==> src/rtl/alu_writeback_pkg.sv <==
// Shared processor definitions: datapath defaults, status flag bit positions
// and the writeback sequencer state encoding.
package alu_writeback_pkg;

    localparam int DATA_W_DEF = 16;
    localparam int AW_DEF     = 3;
    localparam int RETIRED_W  = 16;

    localparam int FLAG_ZA = 4;
    localparam int FLAG_ZB = 3;
    localparam int FLAG_EQ = 2;
    localparam int FLAG_GT = 1;
    localparam int FLAG_LT = 0;

    typedef enum logic [1:0] {
        IDLE  = 2'd0,
        WR_LO = 2'd1,
        WR_HI = 2'd2
    } wb_state_e;

endpackage

==> src/rtl/alu_writeback_if.sv <==
// ALU-result handshake and register-file write bus seen by the writeback stage.
interface alu_writeback_if
    import alu_writeback_pkg::*;
#(
    parameter int DATA_W = DATA_W_DEF,
    parameter int AW     = AW_DEF
);
    logic                   in_valid;
    logic                   in_ready;
    logic [2*DATA_W-1:0]    in_result;
    logic [4:0]             in_flags;
    logic                   in_flags_en;
    logic [AW-1:0]          in_dest;
    logic                   in_wide;

    logic                   rf_we;
    logic [AW-1:0]          rf_waddr;
    logic [DATA_W-1:0]      rf_wdata;
    logic [4:0]             status;
    logic                   busy;
    logic [AW-1:0]          pend_dest;
    logic [RETIRED_W-1:0]   retired;

    modport master (
        output in_valid, in_result, in_flags, in_flags_en, in_dest, in_wide,
        input  in_ready, rf_we, rf_waddr, rf_wdata, status, busy, pend_dest, retired
    );

    modport slave (
        input  in_valid, in_result, in_flags, in_flags_en, in_dest, in_wide,
        output in_ready, rf_we, rf_waddr, rf_wdata, status, busy, pend_dest, retired
    );

endinterface

==> src/rtl/alu_writeback.sv <==
// Writeback sequencer: captures one ALU result per handshake and writes it to
// the register file as one (narrow) or two (wide, low then high) word writes.
module alu_writeback
    import alu_writeback_pkg::*;
#(
    parameter int DATA_W = DATA_W_DEF,
    parameter int AW     = AW_DEF
) (
    input  logic             clk,
    input  logic             rst,
    alu_writeback_if.slave   bus
);

    wb_state_e              state, state_nxt;

    logic [2*DATA_W-1:0]    res_p0;
    logic [AW-1:0]          dest_p0;
    logic                   wide_p0;
    logic                   fen_p0;
    logic [4:0]             flags_p0;

    logic [4:0]             status_q;
    logic [RETIRED_W-1:0]   retired_q;

    logic                   ready;
    logic                   hs;
    logic                   last_wr;
    logic                   we;
    logic [AW-1:0]          waddr;
    logic [DATA_W-1:0]      wdata;

    function automatic logic [RETIRED_W-1:0] sat_inc(input logic [RETIRED_W-1:0] v);
        return (v == '1) ? v : v + RETIRED_W'(1);
    endfunction

    // A new result may arrive whenever the current cycle is the last write of its sequence.
    assign ready = !rst && ((state == IDLE) || (state == WR_HI) ||
                            ((state == WR_LO) && !wide_p0));
    assign hs    = bus.in_valid && ready;

    always_comb begin
        state_nxt = state;
        last_wr   = 1'b0;
        we        = 1'b0;
        waddr     = '0;
        wdata     = '0;
        unique case (state)
            IDLE: begin
                if (hs) state_nxt = WR_LO;
            end
            WR_LO: begin
                we    = 1'b1;
                waddr = dest_p0;
                wdata = res_p0[DATA_W-1:0];
                if (wide_p0) begin
                    state_nxt = WR_HI;
                end else begin
                    last_wr   = 1'b1;
                    state_nxt = hs ? WR_LO : IDLE;
                end
            end
            WR_HI: begin
                we        = 1'b1;
                waddr     = dest_p0 + AW'(1);
                wdata     = res_p0[2*DATA_W-1:DATA_W];
                last_wr   = 1'b1;
                state_nxt = hs ? WR_LO : IDLE;
            end
            default: state_nxt = IDLE;
        endcase
    end

    // p0: capture stage, reloaded on every handshake
    always_ff @(posedge clk) begin
        if (rst) begin
            state    <= IDLE;
            res_p0   <= '0;
            dest_p0  <= '0;
            wide_p0  <= 1'b0;
            fen_p0   <= 1'b0;
            flags_p0 <= '0;
        end else begin
            state <= state_nxt;
            if (hs) begin
                res_p0   <= bus.in_result;
                dest_p0  <= bus.in_dest;
                wide_p0  <= bus.in_wide;
                fen_p0   <= bus.in_flags_en;
                flags_p0 <= bus.in_flags;
            end
        end
    end

    always_ff @(posedge clk) begin
        if (rst) begin
            status_q  <= '0;
            retired_q <= '0;
        end else begin
            if ((state == WR_LO) && fen_p0) status_q <= flags_p0;
            if (last_wr) retired_q <= sat_inc(retired_q);
        end
    end

    assign bus.in_ready  = ready;
    assign bus.rf_we     = we;
    assign bus.rf_waddr  = waddr;
    assign bus.rf_wdata  = wdata;
    assign bus.status    = status_q;
    assign bus.busy      = (state != IDLE);
    assign bus.pend_dest = (state != IDLE) ? dest_p0 : '0;
    assign bus.retired   = retired_q;

endmodule

==> src/flat_wrapper.sv <==
// flat-port wrapper written by rule: the top's interface ports become plain ports
module alu_writeback_flat import alu_writeback_pkg::*;
#(
    parameter int DATA_W = DATA_W_DEF,
    parameter int AW     = AW_DEF
)
  (clk, rst, bus_in_valid, bus_in_result, bus_in_flags, bus_in_flags_en, bus_in_dest, bus_in_wide, bus_in_ready, bus_rf_we, bus_rf_waddr, bus_rf_wdata, bus_status, bus_busy, bus_pend_dest, bus_retired);
  alu_writeback_if #(.DATA_W(DATA_W), .AW(AW)) bus_i ();
  input  logic clk;
  input  logic rst;
  input wire logic [$bits(bus_i.in_valid)-1:0] bus_in_valid;
  input wire logic [$bits(bus_i.in_result)-1:0] bus_in_result;
  input wire logic [$bits(bus_i.in_flags)-1:0] bus_in_flags;
  input wire logic [$bits(bus_i.in_flags_en)-1:0] bus_in_flags_en;
  input wire logic [$bits(bus_i.in_dest)-1:0] bus_in_dest;
  input wire logic [$bits(bus_i.in_wide)-1:0] bus_in_wide;
  output wire logic [$bits(bus_i.in_ready)-1:0] bus_in_ready;
  output wire logic [$bits(bus_i.rf_we)-1:0] bus_rf_we;
  output wire logic [$bits(bus_i.rf_waddr)-1:0] bus_rf_waddr;
  output wire logic [$bits(bus_i.rf_wdata)-1:0] bus_rf_wdata;
  output wire logic [$bits(bus_i.status)-1:0] bus_status;
  output wire logic [$bits(bus_i.busy)-1:0] bus_busy;
  output wire logic [$bits(bus_i.pend_dest)-1:0] bus_pend_dest;
  output wire logic [$bits(bus_i.retired)-1:0] bus_retired;
  assign bus_i.in_valid = bus_in_valid;
  assign bus_i.in_result = bus_in_result;
  assign bus_i.in_flags = bus_in_flags;
  assign bus_i.in_flags_en = bus_in_flags_en;
  assign bus_i.in_dest = bus_in_dest;
  assign bus_i.in_wide = bus_in_wide;
  assign bus_in_ready = bus_i.in_ready;
  assign bus_rf_we = bus_i.rf_we;
  assign bus_rf_waddr = bus_i.rf_waddr;
  assign bus_rf_wdata = bus_i.rf_wdata;
  assign bus_status = bus_i.status;
  assign bus_busy = bus_i.busy;
  assign bus_pend_dest = bus_i.pend_dest;
  assign bus_retired = bus_i.retired;
  alu_writeback #(.DATA_W(DATA_W), .AW(AW)) u_core (.clk(clk), .rst(rst), .bus(bus_i));
endmodule
==> config.mk <==
export PLATFORM = ihp-sg13g2
export DESIGN_NAME = alu_writeback_flat
export DESIGN_NICKNAME = d
export VERILOG_FILES = /design/src/rtl/alu_writeback_pkg.sv /design/src/rtl/alu_writeback_if.sv /design/src/rtl/alu_writeback.sv /design/src/flat_wrapper.sv
export SDC_FILE = /design/constraint.sdc
export NUM_CORES = 1
export LEC_CHECK = 0
export CORE_ASPECT_RATIO = 1.4
export CORE_UTILIZATION = 40
export DETAILED_ROUTE_END_ITERATION = 10
export DONT_BUFFER_PORTS = 1
export PLACE_DENSITY = 0.54
export REMOVE_ABC_BUFFERS = 1
export SYNTH_ARGS = -nofsm -noshare
export SYNTH_HDL_FRONTEND = slang
export SYNTH_SLANG_ARGS = --single-unit
==> constraint.sdc <==
create_clock -name clk -period 1.8 [get_ports clk]
set_clock_uncertainty 0.1 [all_clocks]
set_input_delay 0.09 -clock clk [delete_from_list [all_inputs] [get_ports clk]]
set_output_delay 0.09 -clock clk [all_outputs]
set_load 0.01 [all_outputs]
Word level (Yosys, flattened, before mapping):

Cells that the tools add are included.

* bitwise logic cells: 1
* equality and inequality tests: 4
* add/subtract/negate cells: 2
* reduce and logical (&&, ||, !) cells: 12
* multiplexer cells: 10

Operator list (count)
* case mux 16 bit (2 select lines): 1
* adder 16 x 1 -> 16 bit (second input constant): 1
* equality test 16 bit (second input constant): 1
* case mux 2 bit (3 select lines): 1
* case mux 3 bit (2 select lines): 1
* logical AND 1 bit: 4
* two-way mux 2 bit: 2
* adder 3 x 1 -> 3 bit (second input constant): 1
* two-way mux 1 bit: 3
* two-way mux 3 bit: 1
* equality test 2 x 1 -> 1 bit (second input constant): 1
* equality test 2 bit (second input constant): 1
* logical NOT 1 bit: 2
* logical NOT 2 bit: 1
* logical OR 1 bit: 2
* inequality test 2 x 1 -> 1 bit (second input constant): 1
* case mux 1 bit (2 select lines): 1
* AND reduction 2 bit: 1
* nonzero test 2 bit: 1
* OR reduction 2 bit: 1
* NOT 1 bit: 1

* word-level logic and storage cells: 37
* bits in registers: 65
* output and inout port bits: 46
* bits of input ports: 45

Logic depth before layout (Yosys ltp):

Gate-level depths: netlist of the first run.

* depth in word-level cells: 8
* mapped depth: 7
* depth with buffers taken out: 4

Worst setup path before layout of the first run:

No wires, ideal clock.

* path kind: reg-to-reg
* from: register u_core.retired_q[4], in the netlist u_core.bus.retired[4]
* to: register u_core.retired_q[9], in the netlist u_core.bus.retired[9]
* path slack: 0.589 ns
* required time: 1.578 ns
* library setup time: 0.122 ns
* buffers on the path: 0
* clock period less this slack: 1.211 ns
* arrival time: 0.989 ns
* cell stages (with the launch flop): 5
* cell sequence: dfrbpq_1 > nand4_1 > nand2b_2 > nor4_1 > mux2_1

* longest elaborated chain between the ends: 3
* elaborated cells between the ends (all ways): 4
* classes of those cells: 1 x add/sub; 1 x eq/ne; 1 x bitwise; 1 x reduce/logical

Ends and longest elaborated chain
* from (decl): RTL line alu_writeback.sv:23 `logic [RETIRED_W-1:0] retired_q;`
* from (signal assigned): RTL line alu_writeback.sv:100 `if (last_wr) retired_q <= sat_inc(retired_q);`
* parallel branches: the longest is 3 deep, another holds adder 16 x 1 -> 16 bit

Several ways; the timed one is not identified.
A chain may end at the register's enable or synchronous reset.

Final worst setup path of the first run:

* from: register u_core.retired_q[13], in the netlist u_core.bus.retired[13]
* to: register u_core.retired_q[3], in the netlist u_core.bus.retired[3]

* longest elaborated chain between the ends: 3

Ends and longest elaborated chain
* equality test 16 bit: RTL line alu_writeback.sv:33 `return (v == '1) ? v : v + RETIRED_W'(1);`
* NOT 1 bit (no line)
* AND reduction 2 bit (no line)

Every way passes these cells.

==> out/results.ini, run 1 <==
[timing]
period_minus_slack_ns=1.65
tns_ns=0
slew_headroom_pct=90.0
maxSlewViolCount=0
clock.fmax_ghz=0.605
tightest_slew_ns=0.252
hold_viol_final=0
drv_fanout=1
timing.final.crit_share_pct=91.8
finalSetupViolCount=0
rsz0062_at_grt=false

[power_and_ir_drop]
swShare_pct=15.7
powerDensity_nw_per_um2=481
clockPowerShare_pct=44.1
fin_total_pwr_uw=4300
combPwrFrac_pct=7.6
p_leak_uw=0.413
p_switching_uw=674
seqPwrFrac_pct=48.3
ir_drop_uv=6010
p_int_uw=3620

[logic_synthesis]
yosys-top-cells-count=dfrbpq_1 (65), nor2b_1 (53), mux2_1 (50), inv_1 (28), a22oi_1 (18)
syn_area_per_cell_um2=18.4
synth_seq_area_share_pct=53.2
synth.distinct_cells=28
synth.top_cell.area_share_pct=53.2
syn_area_um2=5980
synth.most_common_cell=dfrbpq_1
synth.area.top_cells=dfrbpq_1 (53%), mux2_1 (15%), nor2b_1 (8.0%), a22oi_1 (3.3%), inv_1 (2.5%)
ys.flop_type=dfrbpq_1
ys_ff_latch=65
synth_top_area_cell=dfrbpq_1
syn_inst=326
yosys_warnings=1

[critical_path]
slowest_delay_ns=0.42
crit_path_start_kind=register
slowest_stage=dlygate4sd3_1
r2r_setup_slack_ns=0.15
reg2reg_to=u_core.bus.retired[3]
worst-path-max-fanout=6
crit_required_ns=1.87
critPathKind=register to register
cp_cell_sequence=nand3_1, nor2_2, nand4_1, a221oi_1, dlygate4sd3_1
cp-end-kind=register
arrival_ns=1.72
r2r_start=u_core.bus.retired[13]
rr_worst_depth=5

[clock_network]
path_clk_slew_ns=0.03
clk_latency_ns=0.29
cts_made_buffers=17
cts_root_buf=buf_8
cts-htree-levels=4
clock_sinks=65
clock_path_buffers=2
cts_tree=built

[min_path]
hp-start=bus_in_valid
min_path_cells=4
hp-class=primary input to register
hold_end=u_core.state[0]

[grt]
grt_pass1_vias=2924
grt_usage_pct=7.41
grt-ovfl-total=0
antenna_found_initial=0
grt_pass1_wl_um=20000
grt_max_degree=57

[run_status]
failed_checks=fanout limit
status=finished, violations left

[layout]
areaGrowthSynthToFinish_pct=49.2
fin_nets=556
num_antenna_cells=0
drive_gt1_share_pct=5.73
fill_cells=731
seq_area_um2=3180
multi_input_area_um2=2470

[floorplan]
start_util_pct=41.7
rows=37
die_area_um2=24900
ioPinCount=91
coreArea_um2=14400
taps=0
die_h_um=180
die_x_um=138

[routing]
drt-metal2-wl_um=7320
wl_per_cell_um=24.4
drc_errors=0
wl_metal4_um=310
routed_via_density=5.28
postRouteAntennaNets=0
dr.pass1.iters=4
dr.first_iter.drc_count=135
dr_wl_metal3_um=5160
routed_wl_um=12800
vias=2766

[run]
max_cap_violations=0

[place]
hpwl_um=8540
gp_congestion=0.508
io_buffer_count=0

-- state kept, by name, indices dropped and copies added (netlist names) --
register            count
u_core.bus.retired     16
u_core.bus.status       5
u_core.state            2
u_core.res_p0          32
u_core.dest_p0          3
u_core.fen_p0           1
u_core.wide_p0          1
u_core.flags_p0         5
-- power by group through the flow --
| stage | registers, uW | clock network [uW] | logic [uW] |
|---|---|---|---|
| final | 2080 | 1890 | 327 |
| after detailed placement | 2090 | 0 | 174 |
| after floorplan | 2080 | 0 | 151 |
| after global placement | 2090 | 0 | 172 |
| after CTS | 2080 | 1930 | 319 |
| after global routing | 2080 | 1990 | 354 |
-- per-layer routing --
| layer | global-route usage (%) | part of all wire, % | vias up |
|---|---|---|---|
| Metal5 | 0 | 0 | - |
| Metal2 | 20.0 | 57 | 1235 |
| Metal3 | 10.9 | 40 | 39 |
| Metal4 | 0 | 2.4 | 0 |
| Metal1 | - | - | 1492 |
-- stage by stage --
stage / std cells / util, % / hold slack, ns / cell area (um^2) / setup slack (ns)
5_1_grt: 524 / 62.1 / 0.110 / 8930 / 0.0535
2_1_floorplan: 369 / - / 0.0427 / 6270 / -0.0630
6_report: 524 / 62.1 / 0.0811 / 8930 / 0.148
3_5_place_dp: 387 / 44.6 / 0.0839 / 6410 / 0.404
4_1_cts: 518 / 61.6 / 0.135 / 8860 / 0.0427
3_3_place_gp: 387 / 44.6 / 0.0998 / 6410 / 0.424
-- worst max-delay path by stage --
stage | from | endpoint | slack (ns)
4_1_cts | u_core.bus.retired[10] | u_core.bus.retired[3] | 0.04
3_3_place_gp | u_core.bus.retired[10] | u_core.bus.retired[3] | 0.42
5_1_grt | u_core.bus.retired[10] | u_core.bus.retired[2] | 0.05
3_5_place_dp | u_core.bus.retired[4] | u_core.bus.retired[12] | 0.40
2_1_floorplan | u_core.state[0] | u_core.bus.retired[9] | -0.06
6_report | u_core.bus.retired[13] | u_core.bus.retired[3] | 0.15
-- layout by cell type, fill, tap and decap left out, drive strengths merged, types with 8 or more instances in the layout --
cell type	synthesis	final
a21oi	13	13
mux2	50	50
dfrbpq	65	65
nor2	13	13
nor3	8	8
nand3	10	10
nor4	9	9
dlygate4sd3	0	99
nor2b	53	53
nand2	11	11
inv	28	43
nand4	8	8
buf	21	41
a22oi	18	18
tiehi	1	65
-- critical path, delay by kind of cell (launching register included) --
kind            cells  cell delay (ns)
simple gates        3             0.60
buf+inv             1             0.42
flops               1             0.27
compound gates      1             0.15
-- area by class of cell --
| type | count | area share [%] |
|---|---|---|
| tie cells | 65 | 5.28 |
| clock inverters | 15 | 0.914 |
| multi-input cells | 211 | 27.7 |
| inverters | 28 | 1.71 |
| repair buffers | 123 | 20.3 |
| flip-flops and latches | 65 | 35.7 |
| clock buffers | 17 | 8.39 |
-- logic make-up (layout without fill, tap and decap cells) --
kind of cell           Yosys count  after routing  synth area share (%)
AND/OR/NAND/NOR                122            122                  19.0
flip-flops                      65             65                  53.2
other                            1             65                 0.121
multiplexers                    50             50                  15.2
buffers and inverters           49            183                  5.55
AO/OA/AOI/OAI                   37             37                  6.48
XOR/XNOR                         2              2                 0.485
-- what timing repair did --
action,in CTS,in global routing
setup buffers,0,3
hold endpoints to repair,64,0
endpoints found under the setup margin,0,45
hold buffers,99,0
resized for setup,0,4
Power figures use the tool's default switching activity.
==> run 2: changes to the inputs <==
- CTS_BUF_LIST: unset -> sg13g2_buf_8
- CTS_CLUSTER_SIZE: unset -> 5
==> run 2 against run 1 <==
  * The run still ends with fanout limit unresolved
  * Sequential share of layout area rose by 1.4 points
  * Critical path depth did not move
  * Largest cell class unchanged
  * Critical path type unchanged
  * Sequential power barely moved
==> out/results.ini, run 2 (same netlist as run 1, synthesis figures left out) <==
[timing]
slew_headroom_pct=89.8
tns_ns=0
layout_setup_ws_ns=0.167
rsz0062_at_grt=false
finalSetupViolCount=0
drv_fanout=1
timing.final.crit_share_pct=90.7
maxSlewViolCount=0
hold_viol_final=0
tightest_slew_ns=0.255
period_minus_slack_ns=1.63
clock.fmax_ghz=0.612

[layout]
num_antenna_cells=0
regMostFlops=u_core.res_p0
fill_cells=762
largest_register_ffs=32
drive_gt1_share_pct=5.73
areaGrowthSynthToFinish_pct=43.4
layout_commonest_cell=dlygate4sd3_1
fin_area_um2=8580
fin_nets=556
final_cell_mix=dlygate4sd3_1 (99), dfrbpq_1 (65), tiehi (65)

[routing]
wl_per_cell_um=24.3
postRouteAntennaNets=0
vias=2758
routed_via_density=5.26
dr.first_iter.drc_count=154
routed_wl_um=12700
drc_errors=0
dr.pass1.iters=4

[clock_network]
path_clk_slew_ns=0.03
clock_path_buffers=2
clk_latency_ns=0.23
cts_root_buf=buf_8
cts_made_buffers=17
clock_sinks=65
cts_tree=built
cts-htree-levels=4

[critical_path]
slowest_stage=dlygate4sd3_1
cp-end-kind=register
arrival_ns=1.64
slowest_delay_ns=0.41
critPathKind=register to register
cp_cell_sequence=nand3_1, nor2_2, nand4_1, a221oi_1, dlygate4sd3_1
crit_path_start_kind=register
crit_required_ns=1.80
worst-path-max-fanout=6

[grt]
grt_pass1_vias=2933
grt_pass1_wl_um=19900
antenna_found_initial=0
grt-ovfl-total=0
grt_usage_pct=7.35
grt_max_degree=57

[place]
place_ws_ns=0.404
gp_congestion=0.508
io_buffer_count=0
hpwl_um=8540
placed_cell_area_um2=6410

[floorplan]
coreArea_um2=14400
die_h_um=180
taps=0
die_area_um2=24900
rows=37
start_util_pct=41.7
die_x_um=138
ioPinCount=91

[run]
max_cap_violations=0

[min_path]
hp-class=primary input to register

[run_status]
failed_checks=fanout limit
status=finished, violations left

[power_and_ir_drop]
p_leak_uw=0.422
powerDensity_nw_per_um2=413
ir_drop_uv=4870

## run 2: layer usage
layer	vias to the layer above	wire length [um]	share of wire (%)	GRT usage, %
Metal4	0	137	1.1	0
Metal2	1242	7410	58	19.8
Metal5	-	0	0	0
Metal3	26	5180	41	10.8
Metal1	1490	-	-	-
## run 2: per-stage QoR
| step | util [%] | total power [uW] | std cells | hold slack (ns) |
|---|---|---|---|---|
| final | 59.7 | 3540 | 524 | 0.146 |
| after global routing | 59.7 | 3670 | 524 | 0.177 |
| after CTS | 59.2 | 3570 | 518 | 0.206 |
| after detailed placement | 44.6 | 2270 | 387 | 0.0839 |
| after global placement | 44.6 | 2270 | 387 | 0.0998 |
| after floorplan | - | 2240 | 369 | 0.0427 |
## run 2: layout make-up
type / count / area [um^2] / share of cell area [%]
Multi-Input combinational cell: 211 / 2470 / 28.8
Clock buffer: 17 / 401 / 4.67
Tie cell: 65 / 472 / 5.50
Timing Repair Buffer: 123 / 1820 / 21.2
Inverter: 28 / 152 / 1.78
Clock inverter: 15 / 81.6 / 0.952
Sequential cell: 65 / 3180 / 37.1
## run 2: critical path: cells and delay by family, from the launching register on
family,cells,cell delay (ns)
DFF,1,0.26
AOI/OAI and AO/OA,1,0.14
buffers and inverters,1,0.41
and+or+nand+nor,3,0.61
## run 2: final timing paths
path / startpoint / end / slack (ns) / cells past startpoint
min: bus_in_valid / u_core.state[0] / 0.15 / 4
max reg2reg: u_core.bus.retired[13] / u_core.bus.retired[3] / 0.17 / 5
max: u_core.bus.retired[13] / u_core.bus.retired[3] / 0.17 / 5
min reg2reg: u_core.bus.retired[0] / u_core.bus.retired[0] / 0.28 / 1
## run 2: repair_timing
item	4_1_cts	5_1_grt
hold buffers	99	0
resized for setup	0	4
hold endpoints to repair	64	0
setup buffers	0	3
setup endpoints to repair	0	43
## run 2: report_power, final
group | total, uW | internal [uW] | switching, uW
logic | 326 | 223 | 103
registers | 2080 | 2050 | 29.9
clock network | 1140 | 711 | 430
==> run 3: changes to the inputs <==
- CORE_UTILIZATION: 40 -> 45
- PLACE_DENSITY: 0.54 -> 0.6
==> run 3 against run 2 <==
  * The flow still finishes with violations (fanout limit)
  * Cell count decreased by 3.4%
  * Wire length grew 1.6%
  * Critical path depth increased by 2
  * Die area decreased by 8.7%
  * Design area down 3.9%
  * Highest routed layer is now Metal5
==> out/results.ini, run 3 (same netlist as run 1, synthesis figures left out) <==
[critical_path]
rr_worst_depth=7
r2r_start=u_core.state[1]
cp-endpoint=u_core.res_p0[15]
r2r_setup_slack_ns=0.12
worst-path-max-fanout=8
cp-startpoint=u_core.state[1]
arrival_ns=1.69
reg2reg_to=u_core.res_p0[15]
cp-end-kind=register
crit_required_ns=1.81
crit_path_start_kind=register
critPathKind=register to register

[grt]
grt-ovfl-total=0
grt_max_degree=38
grt_pass1_wl_um=19300
grt_usage_pct=7.86
antenna_found_initial=0
grt_pass1_vias=2759

[timing]
period_minus_slack_ns=1.68
rsz0062_at_grt=false
timing.final.crit_share_pct=93.2
finalSetupViolCount=0
hold_viol_final=0
drv_fanout=1
maxSlewViolCount=0
clock.fmax_ghz=0.596
tns_ns=0
slew_headroom_pct=89.8
tightest_slew_ns=0.255

[layout]
fin_nets=538
num_antenna_cells=0
fin_util_pct=64.3
drive_gt1_share_pct=6.32
largest_register_ffs=32
layout_commonest_cell=dlygate4sd3_1
final-instance-count-excl-fill=506
fin_area_um2=8240
final_cell_mix=dlygate4sd3_1 (77), dfrbpq_1 (65), tiehi (65)
regMostFlops=u_core.res_p0
fill_cells=634
areaGrowthSynthToFinish_pct=37.8

[clock_network]
clk_latency_ns=0.23
cts_root_buf=buf_8
cts_made_buffers=17
clock_path_buffers=2
clock_sinks=65
cts-htree-levels=4
cts_tree=built
path_clk_slew_ns=0.03

[routing]
dr.first_iter.drc_count=135
postRouteAntennaNets=0
dr.pass1.iters=6
vias=2735
drc_errors=0
routed_via_density=5.41
wl_per_cell_um=25.6
routed_wl_um=12900

[run]
max_cap_violations=0

[place]
dp_cells=387
placed_cell_area_um2=6400
hpwl_um=8190
gp_congestion=0.529
io_buffer_count=0

[run_status]
failed_checks=fanout limit
status=finished, violations left

[power_and_ir_drop]
fin_total_pwr_uw=3530
p_leak_uw=0.344
ir_drop_uv=3000
powerDensity_nw_per_um2=428

[floorplan]
coreArea_um2=12800
die_area_um2=22700
taps=0
die_x_um=132
start_util_pct=46.6
die_h_um=171
rows=35
ioPinCount=91

[min_path]
hp-class=primary input to register

## run 3: worst min path at each step
stage | startpoint | end | slack [ns] | cells after the start
2_1_floorplan | rst | u_core.bus.retired[15] | 0.04 | 1
3_3_place_gp | rst | u_core.bus.status[1] | 0.07 | 1
3_5_place_dp | rst | u_core.bus.status[1] | 0.07 | 1
4_1_cts | rst | u_core.bus.status[1] | 0.18 | 2
5_1_grt | bus_in_valid | u_core.state[0] | 0.07 | 3
6_report | bus_in_valid | u_core.state[0] | 0.05 | 3
## run 3: cell type report
type                       instances  area (um^2)  area share, %
clock inverter                    15         81.6          0.990
tie                               65          472           5.72
sequential                        65         3180           38.6
multi-input combinational        211         2480           30.1
inverter                          28          152           1.85
clock buffer                      17          401           4.86
timing repair buffer             105         1480           17.9
## run 3: layer usage
layer / track usage [%] / part of all wire (%) / wire length (um)
Metal2: 22.4 / 59 / 7660
Metal3: 10.6 / 38 / 4940
Metal4: 0 / 2.5 / 326
Metal5: 0 / 0.085 / 11
## run 3: metrics by stage
stage	hold WS, ns	setup slack, ns
5_1_grt	0.0729	0.0269
2_1_floorplan	0.0427	-0.0630
3_3_place_gp	0.0749	0.366
4_1_cts	0.183	0.00885
6_report	0.0543	0.122
3_5_place_dp	0.0722	0.351
## run 3: worst max-delay path, cell delays in order (launching register included)
cell	delay [ns]
dfrbpq_1	0.20
o21ai_1	0.10
and2_1	0.17
nand2_2	0.13
buf_2	0.16
buf_1	0.16
mux2_1	0.15
dlygate4sd3_1	0.38
## run 3: report_power, final
part           switching (uW)  internal, uW  total [uW]
registers                31.7          2050        2080
clock network             447           711        1160
logic                     105           186         291
total                     584          2940        3530
## run 3: what timing repair did
item | 4_1_cts | 5_1_grt
endpoints found under the hold margin | 64 | 0
setup buffers | 0 | 3
endpoints found under the setup margin | 0 | 11
gates resized for setup | 0 | 6
hold buffers | 77 | 0
